Note: the PDK is modified. The flow below ran on IHP SG13G2 with a modified .lib file, in which the cells' delays, pin capacitances and power were randomly rescaled. The results are therefore not those of the original IHP SG13G2. The other PDK files (.lef, .gds, wire RC) are unchanged.

**src/rtl/misc_v_pkg.sv**
```systemverilog
// Shared definitions for the MISC-V pipeline: datapath width, MEM-stage
// state encoding and the default data-memory timeout.
package misc_v_pkg;

    localparam int DATA_W          = 16;
    localparam int TIMEOUT_DEFAULT = 15;

    typedef enum logic {
        IDLE   = 1'b0,
        ACCESS = 1'b1
    } state_t;

endpackage

```
**src/rtl/mem_wb_reg.sv**
```systemverilog
// MEM/WB pipeline register. Loads either a real instruction or a bubble;
// a bubble clears the control bits and leaves the data fields untouched.
module mem_wb_reg
    import misc_v_pkg::*;
#(
    parameter int DATA_W = misc_v_pkg::DATA_W
) (
    input  logic              CLK,
    input  logic              Reset,
    input  logic              load_instr,
    input  logic              reg_write,
    input  logic              reg_store,
    input  logic [DATA_W-1:0] alu_result,
    input  logic [DATA_W-1:0] mem_data,
    input  logic [DATA_W-1:0] rd,
    output logic              valid_q,
    output logic              reg_write_q,
    output logic              reg_store_q,
    output logic [DATA_W-1:0] alu_result_q,
    output logic [DATA_W-1:0] mem_data_q,
    output logic [DATA_W-1:0] rd_q
);

    // NOTE: sequential state uses non-blocking assignments so every register
    // samples its pre-edge inputs, independent of statement order.
    always_ff @(posedge CLK or posedge Reset) begin
        if (Reset) begin
            valid_q      <= 1'b0;
            reg_write_q  <= 1'b0;
            reg_store_q  <= 1'b0;
            alu_result_q <= '0;
            mem_data_q   <= '0;
            rd_q         <= '0;
        end else if (load_instr) begin
            valid_q      <= 1'b1;
            reg_write_q  <= reg_write;
            reg_store_q  <= reg_store;
            alu_result_q <= alu_result;
            mem_data_q   <= mem_data;
            rd_q         <= rd;
        end else begin
            valid_q      <= 1'b0;
            reg_write_q  <= 1'b0;
            reg_store_q  <= 1'b0;
        end
    end

endmodule

```
**src/rtl/mem_access_stage.sv**
```systemverilog
// MISC-V memory stage: runs loads/stores over a req/ack data-memory port,
// stalls the front pipeline while an access is outstanding, drives MEM/WB.
module mem_access_stage
    import misc_v_pkg::*;
#(
    parameter int DATA_W  = misc_v_pkg::DATA_W,
    parameter int TIMEOUT = TIMEOUT_DEFAULT
) (
    input  logic              CLK,
    input  logic              Reset,
    input  logic              IRegWrite,
    input  logic              IMemWrite,
    input  logic              IMemRead,
    input  logic              IRegStore,
    input  logic [DATA_W-1:0] IALUResult,
    input  logic [DATA_W-1:0] I3rdArg,
    input  logic [DATA_W-1:0] IRd,
    output logic              DMemReq,
    output logic              DMemWE,
    output logic [DATA_W-1:0] DMemAddr,
    output logic [DATA_W-1:0] DMemWData,
    input  logic              DMemAck,
    input  logic [DATA_W-1:0] DMemRData,
    output logic              Stall,
    output logic              MemFault,
    output logic              OValid,
    output logic              ORegWrite,
    output logic              ORegStore,
    output logic [DATA_W-1:0] OALUResult,
    output logic [DATA_W-1:0] OMemData,
    output logic [DATA_W-1:0] ORd
);

    localparam logic [7:0] TIMEOUT_LAST = 8'(TIMEOUT - 1);

    state_t            state_q;
    state_t            state_d;
    logic [7:0]        wait_cnt;
    logic              held_reg_write;
    logic              held_reg_store;
    logic [DATA_W-1:0] held_rd;

    logic              memop;
    logic              timeout_hit;
    logic              wb_load;
    logic              wb_reg_write;
    logic              wb_reg_store;
    logic [DATA_W-1:0] wb_alu;
    logic [DATA_W-1:0] wb_mem;
    logic [DATA_W-1:0] wb_rd;

    assign memop   = IMemRead | IMemWrite;
    assign DMemReq = (state_q == ACCESS);

    // NOTE: every signal gets a default before the case so no path leaves it
    // unassigned, which would otherwise infer a latch.
    always_comb begin
        state_d      = state_q;
        Stall        = 1'b0;
        timeout_hit  = 1'b0;
        wb_load      = 1'b0;
        wb_reg_write = IRegWrite;
        wb_reg_store = IRegStore;
        wb_alu       = IALUResult;
        wb_rd        = IRd;
        wb_mem       = '0;

        unique case (state_q)
            IDLE: begin
                if (memop) begin
                    Stall   = 1'b1;
                    state_d = ACCESS;
                end else begin
                    wb_load = 1'b1;
                end
            end
            ACCESS: begin
                // Retire from the copy captured at launch, not the live inputs.
                wb_reg_write = held_reg_write;
                wb_reg_store = held_reg_store;
                wb_alu       = DMemAddr;
                wb_rd        = held_rd;
                if (DMemAck) begin
                    state_d = IDLE;
                    wb_load = 1'b1;
                    wb_mem  = DMemWE ? '0 : DMemRData;
                end else if (wait_cnt == TIMEOUT_LAST) begin
                    state_d      = IDLE;
                    wb_load      = 1'b1;
                    wb_reg_write = 1'b0;
                    timeout_hit  = 1'b1;
                end else begin
                    Stall = 1'b1;
                end
            end
            default: state_d = IDLE;
        endcase
    end

    always_ff @(posedge CLK or posedge Reset) begin
        if (Reset) begin
            state_q        <= IDLE;
            wait_cnt       <= '0;
            MemFault       <= 1'b0;
            DMemWE         <= 1'b0;
            DMemAddr       <= '0;
            DMemWData      <= '0;
            held_reg_write <= 1'b0;
            held_reg_store <= 1'b0;
            held_rd        <= '0;
        end else begin
            state_q <= state_d;
            if (timeout_hit) begin
                MemFault <= 1'b1;
            end
            if (state_q == IDLE && memop) begin
                wait_cnt       <= '0;
                DMemWE         <= IMemWrite;
                DMemAddr       <= IALUResult;
                DMemWData      <= I3rdArg;
                held_reg_write <= IRegWrite;
                held_reg_store <= IRegStore;
                held_rd        <= IRd;
            end else if (state_q == ACCESS && !DMemAck) begin
                wait_cnt <= wait_cnt + 8'd1;
            end
        end
    end

    mem_wb_reg #(
        .DATA_W(DATA_W)
    ) u_mem_wb_reg (
        .CLK         (CLK),
        .Reset       (Reset),
        .load_instr  (wb_load),
        .reg_write   (wb_reg_write),
        .reg_store   (wb_reg_store),
        .alu_result  (wb_alu),
        .mem_data    (wb_mem),
        .rd          (wb_rd),
        .valid_q     (OValid),
        .reg_write_q (ORegWrite),
        .reg_store_q (ORegStore),
        .alu_result_q(OALUResult),
        .mem_data_q  (OMemData),
        .rd_q        (ORd)
    );

endmodule

```
**config.mk**
```make
export PLATFORM = ihp-sg13g2
export DESIGN_NAME = mem_access_stage
export DESIGN_NICKNAME = d
export VERILOG_FILES = /design/src/rtl/misc_v_pkg.sv /design/src/rtl/mem_wb_reg.sv /design/src/rtl/mem_access_stage.sv
export SDC_FILE = /design/constraint.sdc
export NUM_CORES = 1
export LEC_CHECK = 0
export BUFFER_PORTS_ARGS = -buffer_cell sg13g2_buf_1
export CAP_MARGIN = 0
export CORE_UTILIZATION = 35
export CTS_BUF_LIST = sg13g2_buf_4 sg13g2_buf_8 sg13g2_buf_16
export DETAILED_ROUTE_END_ITERATION = 10
export LIB_FILES = /design/modified/sg13g2_stdcell_typ_1p20V_25C.lib
export PLACE_DENSITY = 0.62
export SLEW_MARGIN = 40
export SYNTH_ARGS = -nofsm -noshare
export SYNTH_HDL_FRONTEND = slang
export SYNTH_HIERARCHICAL = 1
export SYNTH_SLANG_ARGS = --single-unit
```
**constraint.sdc**
```tcl
create_clock -name CLK -period 1.7 [get_ports CLK]
set_input_delay 0.17 -clock CLK [delete_from_list [all_inputs] [get_ports CLK]]
set_output_delay 0.17 -clock CLK [all_outputs]
set_load 0.1 [all_outputs]
```
**ihp-sg13g2_excerpts/config.mk**
```make
# Some lines of ihp-sg13g2/config.mk
# The design's config.mk overrides what is set with ?=.
export DONT_USE_CELLS += \
sg13g2_lgcp_1 \
sg13g2_sighold \
sg13g2_slgcp_1 \
sg13g2_dfrbp_2
export IO_PLACER_V ?= Metal2
export IO_PLACER_H ?= Metal3
export MIN_ROUTING_LAYER    ?= Metal2
export MAX_ROUTING_LAYER    ?= Metal5
```
**ihp-sg13g2_excerpts/tech.lef**
```lef
# Some lines of ihp-sg13g2/lef/sg13g2_tech.lef
LAYER Metal2
  TYPE ROUTING ;
  DIRECTION VERTICAL ;
  PITCH 0.48 ;
  WIDTH 0.20 ;
END Metal2
LAYER Metal3
  TYPE ROUTING ;
  DIRECTION HORIZONTAL ;
  PITCH 0.42 ;
  WIDTH 0.20 ;
END Metal3
LAYER Metal4
  TYPE ROUTING ;
  DIRECTION VERTICAL ;
  PITCH 0.48 ;
  WIDTH 0.20 ;
END Metal4
LAYER Metal5
  TYPE ROUTING ;
  DIRECTION HORIZONTAL ;
  PITCH 0.42 ;
  WIDTH 0.20 ;
END Metal5
# Some lines of ihp-sg13g2/lef/sg13g2_stdcell.lef
SITE CoreSite
  CLASS CORE ;
  SIZE 0.48 BY 3.78 ;
END CoreSite
```
**ihp-sg13g2_excerpts/setRC.tcl**
```tcl
# Some lines of ihp-sg13g2/setRC.tcl
# Resistance in kohm and capacitance in pF, per um of wire. Final timing uses extracted values instead.
set_layer_rc -layer Metal2 -resistance 2.53519E-03 -capacitance 1.69121E-04
set_layer_rc -layer Metal3 -resistance 1.54329E-03 -capacitance 1.82832E-04
set_layer_rc -layer Metal4 -resistance 6.31424E-04 -capacitance 1.66454E-04
set_layer_rc -layer Metal5 -resistance 6.84051E-04 -capacitance 8.57431E-05
set_wire_rc -signal -resistance 2.07259E-03 -capacitance 1.73072E-04
set_wire_rc -clock -resistance 2.48603E-03 -capacitance 1.44812E-04
```
**ihp-sg13g2_excerpts/modified/cells.lib**
```liberty
/* modified .lib: these are not the original PDK's values */
/* Excerpt of the modified library that the flow read. It holds, for a selection of cell families,
   the type with the most total area after synthesis. Some cells of the worst setup path after
   layout are included. Delay tables are given for some arcs of that path, cut to the rows and
   columns near its slews and loads. The other tables are samples, cut to their first index points.
   Other cells, attributes and tables are omitted. */
/* /design/modified/sg13g2_stdcell_typ_1p20V_25C.lib (modified) */
library (sg13g2_stdcell_typ_1p20V_25C) {
  delay_model : table_lookup;
  capacitive_load_unit (1,pf);
  leakage_power_unit : "1pW";
  time_unit : "1ns";
  voltage_unit : "1V";
  nom_voltage : 1.2;
  power_lut_template (POWER_7x7ds1) {
    variable_1 : input_transition_time;
    variable_2 : total_output_net_capacitance;
  }
  lu_table_template (TIMING_DELAY_7x7ds1) {
    variable_1 : input_net_transition;
    variable_2 : total_output_net_capacitance;
  }
  power_lut_template (passive_POWER_7x1ds1) {
    variable_1 : input_transition_time;
  }
  cell (sg13g2_a21oi_1) {
    area : 9.072;
    cell_leakage_power : 65.2519;
    pin (Y) {
      direction : "output";
      function : "!((A1*A2)+B1)";
    }
    pin (A1) {
      direction : "input";
      capacitance : 0.00385782;
    }
    pin (A2) {
      direction : "input";
      capacitance : 0.00390335;
    }
    pin (B1) {
      direction : "input";
      capacitance : 0.00368421;
    }
  }
  cell (sg13g2_a21oi_2) {
    area : 14.5152;
    pin (Y) {
      direction : "output";
      function : "!((A1*A2)+B1)";
      timing () {
        related_pin : "A2";
        timing_sense : negative_unate;
        timing_type : combinational;
        cell_rise (TIMING_DELAY_7x7ds1) {
          index_1 ("0.0966, 0.174, 0.3294");
          index_2 ("0.001, 0.0468");
          values ( \
            "0.0816905, 0.22761", \
            "0.0983165, 0.256559", \
            "0.119645, 0.307694" \
          );
        }
      }
    }
    pin (A1) {
      direction : "input";
      capacitance : 0.00744069;
    }
    pin (A2) {
      direction : "input";
      capacitance : 0.00778276;
    }
    pin (B1) {
      direction : "input";
      capacitance : 0.00721934;
    }
  }
  cell (sg13g2_and2_1) {
    area : 9.072;
    cell_leakage_power : 78.4377;
    pin (X) {
      direction : "output";
      function : "(A*B)";
      timing () {
        related_pin : "A";
        timing_sense : positive_unate;
        timing_type : combinational;
        cell_rise (TIMING_DELAY_7x7ds1) {
          index_1 ("0.0186, 0.0966");
          index_2 ("0.001, 0.0234, 0.039");
          values ( \
            "0.0543639, 0.110767, 0.146604", \
            "0.0807595, 0.137961, 0.173735" \
          );
        }
      }
    }
    pin (A) {
      direction : "input";
      capacitance : 0.00361044;
    }
    pin (B) {
      direction : "input";
      capacitance : 0.00360129;
    }
  }
  cell (sg13g2_buf_16) {
    area : 45.36;
    cell_leakage_power : 1066.75;
    pin (X) {
      direction : "output";
      function : "A";
      internal_power () {
        related_pin : "A";
        rise_power (POWER_7x7ds1) {
          index_1 ("0.0186, 0.0966, 0.174");
          index_2 ("0.001, 0.3744");
          values ( \
            "0.0710501, 0.0790669", \
            "0.0699328, 0.0754972", \
            "0.0710709, 0.0742778" \
          );
        }
      }
    }
    pin (A) {
      direction : "input";
      capacitance : 0.0213124;
    }
  }
  cell (sg13g2_buf_4) {
    area : 14.5152;
    pin (X) {
      direction : "output";
      function : "A";
      timing () {
        related_pin : "A";
        timing_sense : positive_unate;
        timing_type : combinational;
        cell_rise (TIMING_DELAY_7x7ds1) {
          index_1 ("0.0186, 0.0966");
          index_2 ("0.001, 0.0936, 0.156");
          values ( \
            "0.077949, 0.161119, 0.209543", \
            "0.123818, 0.208289, 0.256462" \
          );
        }
      }
    }
    pin (A) {
      direction : "input";
      capacitance : 0.00462769;
    }
  }
  cell (sg13g2_buf_8) {
    area : 23.5872;
    pin (X) {
      direction : "output";
      function : "A";
      timing () {
        related_pin : "A";
        timing_sense : positive_unate;
        timing_type : combinational;
        cell_fall (TIMING_DELAY_7x7ds1) {
          index_1 ("0.0186, 0.0966");
          index_2 ("0.001, 0.1872");
          values ( \
            "0.0693449, 0.141442", \
            "0.110218, 0.183646" \
          );
        }
      }
    }
    pin (A) {
      direction : "input";
      capacitance : 0.0107072;
    }
  }
  cell (sg13g2_dfrbpq_1) {
    area : 48.9888;
    cell_leakage_power : 229.732;
    pin (Q) {
      direction : "output";
      function : "IQ";
      timing () {
        related_pin : "CLK";
        timing_sense : non_unate;
        timing_type : rising_edge;
        cell_rise (TIMING_DELAY_7x7ds1) {
          index_1 ("0.0186, 0.0966");
          index_2 ("0.001, 0.0234, 0.039");
          values ( \
            "0.121923, 0.172814, 0.2066", \
            "0.151229, 0.202568, 0.236445" \
          );
        }
      }
    }
    pin (CLK) {
      direction : "input";
      capacitance : 0.004293;
      internal_power () {
        rise_power (passive_POWER_7x1ds1) {
          index_1 ("0.0186, 0.0966, 0.174");
          values ( \
            "0.0123724, 0.0119398, 0.0119693" \
          );
        }
      }
    }
    pin (D) {
      direction : "input";
      capacitance : 0.00220041;
    }
    pin (RESET_B) {
      direction : "input";
      capacitance : 0.00788432;
    }
    ff (IQ,IQN) {
      clear : "RESET_B'";
      clocked_on : "CLK";
      next_state : "D";
    }
  }
  cell (sg13g2_inv_1) {
    area : 5.4432;
    cell_leakage_power : 35.9118;
    pin (Y) {
      direction : "output";
      function : "!(A)";
      timing () {
        related_pin : "A";
        timing_sense : negative_unate;
        timing_type : combinational;
        cell_fall (TIMING_DELAY_7x7ds1) {
          index_1 ("0.0186, 0.0966, 0.174");
          index_2 ("0.001, 0.0234");
          values ( \
            "0.0200826, 0.0728697", \
            "0.040081, 0.119028", \
            "0.0509109, 0.153414" \
          );
        }
      }
    }
    pin (A) {
      direction : "input";
      capacitance : 0.00286745;
    }
  }
  cell (sg13g2_mux2_1) {
    area : 18.144;
    cell_leakage_power : 231.559;
    pin (X) {
      direction : "output";
      function : "(!S*A0)+(S*A1)";
      timing () {
        related_pin : "A0";
        timing_sense : positive_unate;
        timing_type : combinational;
        cell_rise (TIMING_DELAY_7x7ds1) {
          index_1 ("0.0186, 0.0966, 0.174");
          index_2 ("0.001, 0.0234, 0.039");
          values ( \
            "0.0645429, 0.122237, 0.158501", \
            "0.0935559, 0.151521, 0.187865", \
            "0.113299, 0.171994, 0.208454" \
          );
        }
      }
      internal_power () {
        related_pin : "S";
        rise_power (POWER_7x7ds1) {
          index_1 ("0.0186, 0.0966");
          index_2 ("0.001, 0.0234");
          values ( \
            "0.00953061, 0.00993024", \
            "0.0094347, 0.00981407" \
          );
        }
      }
    }
    pin (A0) {
      direction : "input";
      capacitance : 0.00300299;
    }
    pin (A1) {
      direction : "input";
      capacitance : 0.00311538;
    }
    pin (S) {
      direction : "input";
      capacitance : 0.00545433;
    }
  }
  cell (sg13g2_nand4_1) {
    area : 10.8864;
    cell_leakage_power : 76.9203;
    pin (Y) {
      direction : "output";
      function : "!(A*B*C*D)";
      timing () {
        related_pin : "A";
        timing_sense : negative_unate;
        timing_type : combinational;
        cell_fall (TIMING_DELAY_7x7ds1) {
          index_1 ("0.0186, 0.0966");
          index_2 ("0.001, 0.0234, 0.039");
          values ( \
            "0.051428, 0.212589, 0.322844", \
            "0.0749554, 0.242551, 0.353218" \
          );
        }
      }
    }
    pin (A) {
      direction : "input";
      capacitance : 0.00396202;
    }
    pin (B) {
      direction : "input";
      capacitance : 0.00415427;
    }
    pin (C) {
      direction : "input";
      capacitance : 0.00418012;
    }
    pin (D) {
      direction : "input";
      capacitance : 0.00413909;
    }
  }
  cell (sg13g2_nor2_1) {
    area : 7.2576;
    cell_leakage_power : 53.9003;
    pin (Y) {
      direction : "output";
      function : "!(A+B)";
    }
    pin (A) {
      direction : "input";
      capacitance : 0.00462183;
    }
    pin (B) {
      direction : "input";
      capacitance : 0.00443697;
    }
  }
  cell (sg13g2_nor2b_1) {
    area : 9.072;
    pin (Y) {
      direction : "output";
      function : "!(A+!B_N)";
      timing () {
        related_pin : "B_N";
        timing_sense : positive_unate;
        timing_type : combinational;
        cell_rise (TIMING_DELAY_7x7ds1) {
          index_1 ("0.0966, 0.174");
          index_2 ("0.001, 0.0234, 0.039");
          values ( \
            "0.114918, 0.258314, 0.356491", \
            "0.138418, 0.282011, 0.380153" \
          );
        }
      }
    }
    pin (A) {
      direction : "input";
      capacitance : 0.00444369;
    }
    pin (B_N) {
      direction : "input";
      capacitance : 0.00344421;
    }
  }
  cell (sg13g2_o21ai_1) {
    area : 9.072;
    cell_leakage_power : 65.8528;
    pin (Y) {
      direction : "output";
      function : "!((A1+A2)*B1)";
      timing () {
        related_pin : "A1";
        timing_sense : negative_unate;
        timing_type : combinational;
        cell_rise (TIMING_DELAY_7x7ds1) {
          index_1 ("0.0186, 0.0966");
          index_2 ("0.001, 0.0234, 0.039");
          values ( \
            "0.0474575, 0.158775, 0.234999", \
            "0.0676973, 0.181783, 0.258207" \
          );
        }
      }
    }
    pin (A1) {
      direction : "input";
      capacitance : 0.00515847;
    }
    pin (A2) {
      direction : "input";
      capacitance : 0.00511112;
    }
    pin (B1) {
      direction : "input";
      capacitance : 0.00491073;
    }
  }
  cell (sg13g2_or4_1) {
    area : 14.5152;
    cell_leakage_power : 69.501;
    pin (X) {
      direction : "output";
      function : "(A+B+C+D)";
      timing () {
        related_pin : "A";
        timing_sense : positive_unate;
        timing_type : combinational;
        cell_rise (TIMING_DELAY_7x7ds1) {
          index_1 ("0.0186, 0.0966, 0.174");
          index_2 ("0.001, 0.0234");
          values ( \
            "0.078358, 0.159142", \
            "0.128331, 0.208937", \
            "0.162863, 0.244902" \
          );
        }
      }
    }
    pin (A) {
      direction : "input";
      capacitance : 0.00300191;
    }
    pin (B) {
      direction : "input";
      capacitance : 0.00289669;
    }
    pin (C) {
      direction : "input";
      capacitance : 0.00285869;
    }
    pin (D) {
      direction : "input";
      capacitance : 0.00276346;
    }
  }
  cell (sg13g2_xor2_1) {
    area : 14.5152;
    cell_leakage_power : 92.4085;
    pin (X) {
      direction : "output";
      function : "(A^B)";
      timing () {
        related_pin : "A";
        timing_sense : non_unate;
        timing_type : combinational;
        cell_rise (TIMING_DELAY_7x7ds1) {
          index_1 ("0.0186, 0.0966, 0.174");
          index_2 ("0.001, 0.0234");
          values ( \
            "0.062837, 0.204014", \
            "0.0934534, 0.239431", \
            "0.11219, 0.269244" \
          );
        }
      }
    }
    pin (A) {
      direction : "input";
      capacitance : 0.00666451;
    }
    pin (B) {
      direction : "input";
      capacitance : 0.00595731;
    }
  }
}
```
Results with the modified .lib:
# ---- Word level (Yosys, flattened, before mapping)
# Cells that the tools add are included.
dict set report word_totals {
  ff_bits 112
  inputBits 71
  output_inout_bits 87
  elab_cells 47
}
dict set report classes {
  addsub 1
  n_eq_ne 1
  n_mux 24
  bitwise 2
  n_reduce_logical 4
}
# op n
set ops {}
lappend ops {{$mux 16} 5}
lappend ops {{$mux 8} 2}
lappend ops {{$mux 1} 15}
lappend ops {{$add 8x1->8 const B} 1}
lappend ops {{$eq 8x4->1 const B} 1}
lappend ops {{$pmux 1 s2} 2}
lappend ops {{$logic_and 1x1->1} 2}
lappend ops {{$reduce_bool 2->1} 1}
lappend ops {{$logic_not 1->1} 1}
lappend ops {{$not 1->1} 1}
lappend ops {{$or 1x1->1} 1}

# ---- Depth between registers and ports, before layout
dict set report logic_depth {
  ltp_word 5
  depth_mapped 6
  mapped_depth_nobuf 5
}

# ---- Modules after synthesis
# Netlist, hierarchy kept.
# mod instances cells_per_inst area_each_um2 seq_area_each_um2
set by_module_without_submodules {}
lappend by_module_without_submodules {mem_access_stage 1 221 5234.5 2988.3}
lappend by_module_without_submodules {mem_wb_reg 1 108 3665.1 2498.4}

# ---- Worst setup path after synthesis
# Ideal clock, no wire load.
dict set report synth_path {
  kind {reg-to-reg}
  start {register state_q (netlist: DMemReq)}
  end {register state_q (netlist: DMemReq)}
  t_arrival_ns 1.334
  required_ns 1.506
  path_slack_ns 0.172
  path_stages_with_launch 5
  cell_sequence {dfrbpq_1 -> buf_8 -> nor2b_1 -> a21oi_1 -> inv_1}
}
dict set report synth_between {
  elab_chain_cells 2
}
# element line
set synth_rtl {}
lappend synth_rtl {{from (decl)} mem_access_stage.sv:36} ;# state_t state_q;
lappend synth_rtl {{from (signal assigned)} mem_access_stage.sv:112} ;# state_q <= state_d;
lappend synth_rtl {{$not 1->1} --}
lappend synth_rtl {{$pmux 1 s2 (*)} --}
lappend synth_rtl {{net Stall} mem_access_stage.sv:24} ;# output logic Stall,
# Mark *: on every way through the listed nets, which the timed path passes. The rest lies on a longest branch.
# A chain may end at the register's enable or synchronous reset.

# ---- Worst setup path after layout
dict set report layout_path {
  start {register wait_cnt[1]}
  end {output port Stall}
}
dict set report layout_between {
  elab_chain_cells 4
}
# element line
set layout_rtl {}
lappend layout_rtl {{from (decl)} mem_access_stage.sv:38} ;# logic [7:0] wait_cnt;
lappend layout_rtl {{from (signal assigned)} mem_access_stage.sv:125} ;# wait_cnt <= wait_cnt + 8'd1;
lappend layout_rtl {{$eq 8x4->1} mem_access_stage.sv:87} ;# end else if (wait_cnt == TIMEOUT_LAST) begin
lappend layout_rtl {{$mux 1} mem_access_stage.sv:87}
lappend layout_rtl {{$mux 1} mem_access_stage.sv:83} ;# if (DMemAck) begin
lappend layout_rtl {{$pmux 1 s2} mem_access_stage.sv:68} ;# unique case (state_q)
lappend layout_rtl {{to (decl)} mem_access_stage.sv:24}
# Every way passes these cells.

# ---- The excerpt's cells in the synthesized netlist
# lib_cell n total_area_um2
set synth_cell_usage {}
lappend synth_cell_usage {dfrbpq_1 112 5486.7}
lappend synth_cell_usage {mux2_1 134 2431.3}
lappend synth_cell_usage {buf_16 6 272.2}
lappend synth_cell_usage {and2_1 19 172.4}
lappend synth_cell_usage {o21ai_1 8 72.6}
lappend synth_cell_usage {nor2_1 9 65.3}
lappend synth_cell_usage {inv_1 8 43.5}
lappend synth_cell_usage {nand4_1 3 32.7}
lappend synth_cell_usage {xor2_1 2 29.0}
lappend synth_cell_usage {buf_8 1 23.6}
lappend synth_cell_usage {a21oi_1 2 18.1}
lappend synth_cell_usage {nor2b_1 2 18.1}
lappend synth_cell_usage {or4_1 1 14.5}
lappend synth_cell_usage {{types not in the excerpt (10)} 22 219.5}
lappend synth_cell_usage {total 329 8899.6}

# ---- Slew, load and delay along the final worst setup path
# Loads are pin plus wire capacitance. Wire resistance can move a delay away from a plain table lookup.
dict set report layout_launch {
  kind {reg-to-output}
  launch_clk_at_ns 0.3676
}
# lib_cell pins edge_in_out input_wire_delay_ns input_transition_ns fanout load_cap_pF cell_delay_ns out_arrival_ns
set layout_arcs {}
lappend layout_arcs {dfrbpq_1 CLK->Q rise->rise 0.0000 0.0372 6 0.0322 0.1987 0.5663}
lappend layout_arcs {nor2b_1 B_N->Y rise->rise 0.0003 0.1060 1 0.0055 0.1466 0.7132}
lappend layout_arcs {nand4_1 A->Y rise->fall 0.0000 0.0727 2 0.0124 0.1518 0.8651}
lappend layout_arcs {a21oi_2 A2->Y fall->rise 0.0001 0.1516 2 0.0136 0.1360 1.0012}
lappend layout_arcs {buf_4 A->X rise->rise 0.0002 0.0932 8 0.0482 0.1643 1.1657}
lappend layout_arcs {inv_1 A->Y rise->fall 0.0004 0.0708 2 0.0171 0.0837 1.2498}
lappend layout_arcs {buf_8 A->X fall->fall 0.0003 0.0694 1 0.1044 0.1348 1.3849}
dict set report layout_path_end {
  t_arrival_ns 1.3872
  required_ns 1.5300
  path_slack_ns 0.1428
}

Results with the modified .lib:
==> impl_metrics.yaml <==
floorplanning:
  initial_core_util_pct: 36.1
  die_y_um: 194
  fp.dieW_um: 194
  rows: 41
  io_pins: 158
  taps: 0
  dieArea_sq_um: 37800
  core_sq_um: 24600
run_status:
  outcome: "finished, violations left"
  violations: "max-fanout violations"
final_layout:
  antenna_cells: 0
  nets: 661
  fin_util_pct: 47.7
  area_growth_pct: 32.0
  drive_gt1_share_pct: 6.29
  layout_common_cells: "190 x buf_1, 134 x mux2_1, 112 x dfrbpq_1"
  final_common_cell: "buf_1"
min_path:
  min_from: "IMemWrite"
  hold_class: "in -> reg"
logic_synthesis:
  ys_seq_area_share_pct: 61.7
  synth_top_area_share_pct: 61.7
  syn_area_sq_um: 8900
  synthCells: 329
  ys_ff_latch: 112
  postSynthAreaPerCell_sq_um: 27.1
  synth_warnings: 4
  syn-num-nets: 400
  synth.area.top_cells: "dfrbpq_1 62%, mux2_1 27%, buf_16 3.1%, and2_1 1.9%, o21ai_1 0.82%"
  synth.distinct_cells: 23
  yosys.area.top_type: "dfrbpq_1"
worst_setup_path:
  crit_start: "wait_cnt[1]$_DFFE_PP0P_"
  path_buf_inv: 3
  critPathArrivalTime_ns: 1.39
  critPathMaxStageDelay_ns: 0.20
  required_ns: 1.53
  crit_fanout: 8
  reg2reg_from: "wait_cnt[1]$_DFFE_PP0P_"
  slowest_stage: "dfrbpq_1"
  worstSetupPathType: "reg -> out"
  cpLargestDelayFamily: "buffers and inverters"
  cp-start-kind: "flop"
  path_cells: "nor2b_1 > nand4_1 > a21oi_2 > buf_4 > inv_1 > buf_8"
  worstSetupEndpointType: "output pin"
routing:
  drc_errors: 0
  first_iter_violations: 111
  wl_metal3_um: 8900
  wire_per_inst_um: 30.3
  dr.pass1.iters: 4
  routed_wl_um: 17800
  viasPerCell: 5.66
  wl_metal2_um: 8760
  wl_metal4_um: 132
  vias: 3330
  postRouteAntennaNets: 0
sta:
  fin_ws_ns: 0.143
  fin_skew_ns: 0.00697
  min_period_ns: 1.56
  fmax_ghz: 0.642
  setup_viol: 0
  finalSetupTns_ns: 0
  slew_headroom_pct: 80.4
  finalMaxSlewViolations: 0
  drv_fanout: 1
  worst_pin_slew_ns: 0.492
  final_hold_viol_count: 0
  rsz0062_at_grt: "no"
  finalCritPeriodShare_pct: 91.6
clock_tree:
  h-tree-depth: 4
  cts_buffers: 17
  clkSinkCount: 112
  clk_path_buf_depth: 2
  insertion_delay_ns: 0.37
  cts_root_buf: "buf_8"
  tritoncts: "built"
  clk_pin_slew_ns: 0.04
placement:
  place_congestion: 0.589
  io_buffers: 157
  post-place-ws_ns: 0.214
  place_hpwl_um: 14000
power:
  p_leak_nw: 723
  power.total_mw: 12.5
  power_density_nw_per_um2: 1060
  vdd_ir_drop_max_v: 0.00996
global_route:
  grt_pass1_wl_um: 27300
  grt_pass1_vias: 3787
  grt_overflow_total: 0
  grt_use_total_pct: 6.39
  grt_max_degree: 17
  antenna_found_initial: 0
flow_run:
  max_cap_viol_count: 0
cell families after synthesis:
kind of cell	share of synthesized area, %
flip-flops	61.7
AND/OR/NAND/NOR	4.61
buffers and inverters	4.77
AO/OA/AOI/OAI	1.16
multiplexers	27.3
XOR/XNOR	0.489
power breakdown:
group          switching (mW)  internal, mW  total [mW]
registers               0.360          5.31        5.67
clock network           0.928          1.39        2.31
logic                    3.29          1.18        4.47
path summary, 6_finish.rpt:
check | to | slack (ns) | cells past startpoint
min in group asynchronous | DMemAddr[3]$_DFFE_PP0P_ | 0.10 | 2
setup reg to reg | u_mem_wb_reg/rd_q[0]$_DFFE_PP0P_ | 0.37 | 6
hold / removal | DMemWE$_DFFE_PP0P_ | 0.02 | 2
setup / recovery | Stall | 0.14 | 6
max in group asynchronous | u_mem_wb_reg/alu_result_q[11]$_DFFE_PP0P_ | 0.79 | 5
hold reg to reg | wait_cnt[7]$_DFFE_PP0P_ | 0.24 | 1
worst register-to-register path: cells and delay by family (launching register included):
kind	cells	stage delay (ns)
and+or+nand+nor	2	0.30
muxes	1	0.18
buffers and inverters	2	0.43
DFF	1	0.20
AOI/OAI and AO/OA	1	0.14
state kept, by name, indices dropped and copies added (netlist names):
register,flops
DMemReq,1
wait_cnt,8
DMemWData,16
u_mem_wb_reg/rd_q,16
DMemAddr,16
MemFault,1
u_mem_wb_reg/mem_data_q,16
held_reg_store,1
held_rd,16
u_mem_wb_reg/reg_write_q,1
u_mem_wb_reg/alu_result_q,16
u_mem_wb_reg/reg_store_q,1
held_reg_write,1
DMemWE,1
u_mem_wb_reg/valid_q,1
per-stage QoR:
| step | cell area (sq um) | std cells | hold WS (ns) |
|---|---|---|---|
| finish | 11700 | 588 | 0.0198 |
| global route | 11700 | 588 | 0.00483 |
| CTS | 11700 | 587 | 0.00228 |
| detailed placement | 10100 | 517 | 0.234 |
| global placement | 10100 | 516 | 0.235 |
| floorplan | 8900 | 329 | 0.219 |
what timing repair did:
| item | in CTS | in global routing |
|---|---|---|
| hold buffers | 53 | 0 |
| endpoints found under the setup margin | 1 | 1 |
| gates resized for setup | 2 | 0 |
| setup buffers | 0 | 1 |
| pin swaps | 0 | 1 |
| endpoints found under the hold margin | 53 | 0 |
Yosys cell counts:
cell type,count
nor3_2,2
nor2_1,9
xor2_1,2
nand2b_1,1
buf_2,7
a21o_1,1
nand2_1,3
nand3_1,2
inv_1,8
nand3b_1,1
a21oi_1,2
mux2_1,134
buf_8,1
buf_1,3
or3_1,1
nand4_1,3
dfrbpq_1,112
o21ai_1,8
or4_1,1
nor2b_1,2
and2_1,19
xnor2_1,1
buf_16,6
layout make-up:
type	count	area, sq um
inverter	8	45.4
multi-input combinational	192	2990
timing repair buffer	259	2470
fill	1334	12900
clock buffer	17	749
sequential	112	5490
per-layer routing:
layer | global-route usage, % | vias to the layer above | part of all wire, %
Metal1 | - | 1765 | -
Metal2 | 14.4 | 1547 | 49
Metal3 | 11.4 | 18 | 50
Metal4 | 0.105 | 0 | 0.74
Metal5 | 0 | - | 0
Note: power is estimated with default switching activity, not from simulation.
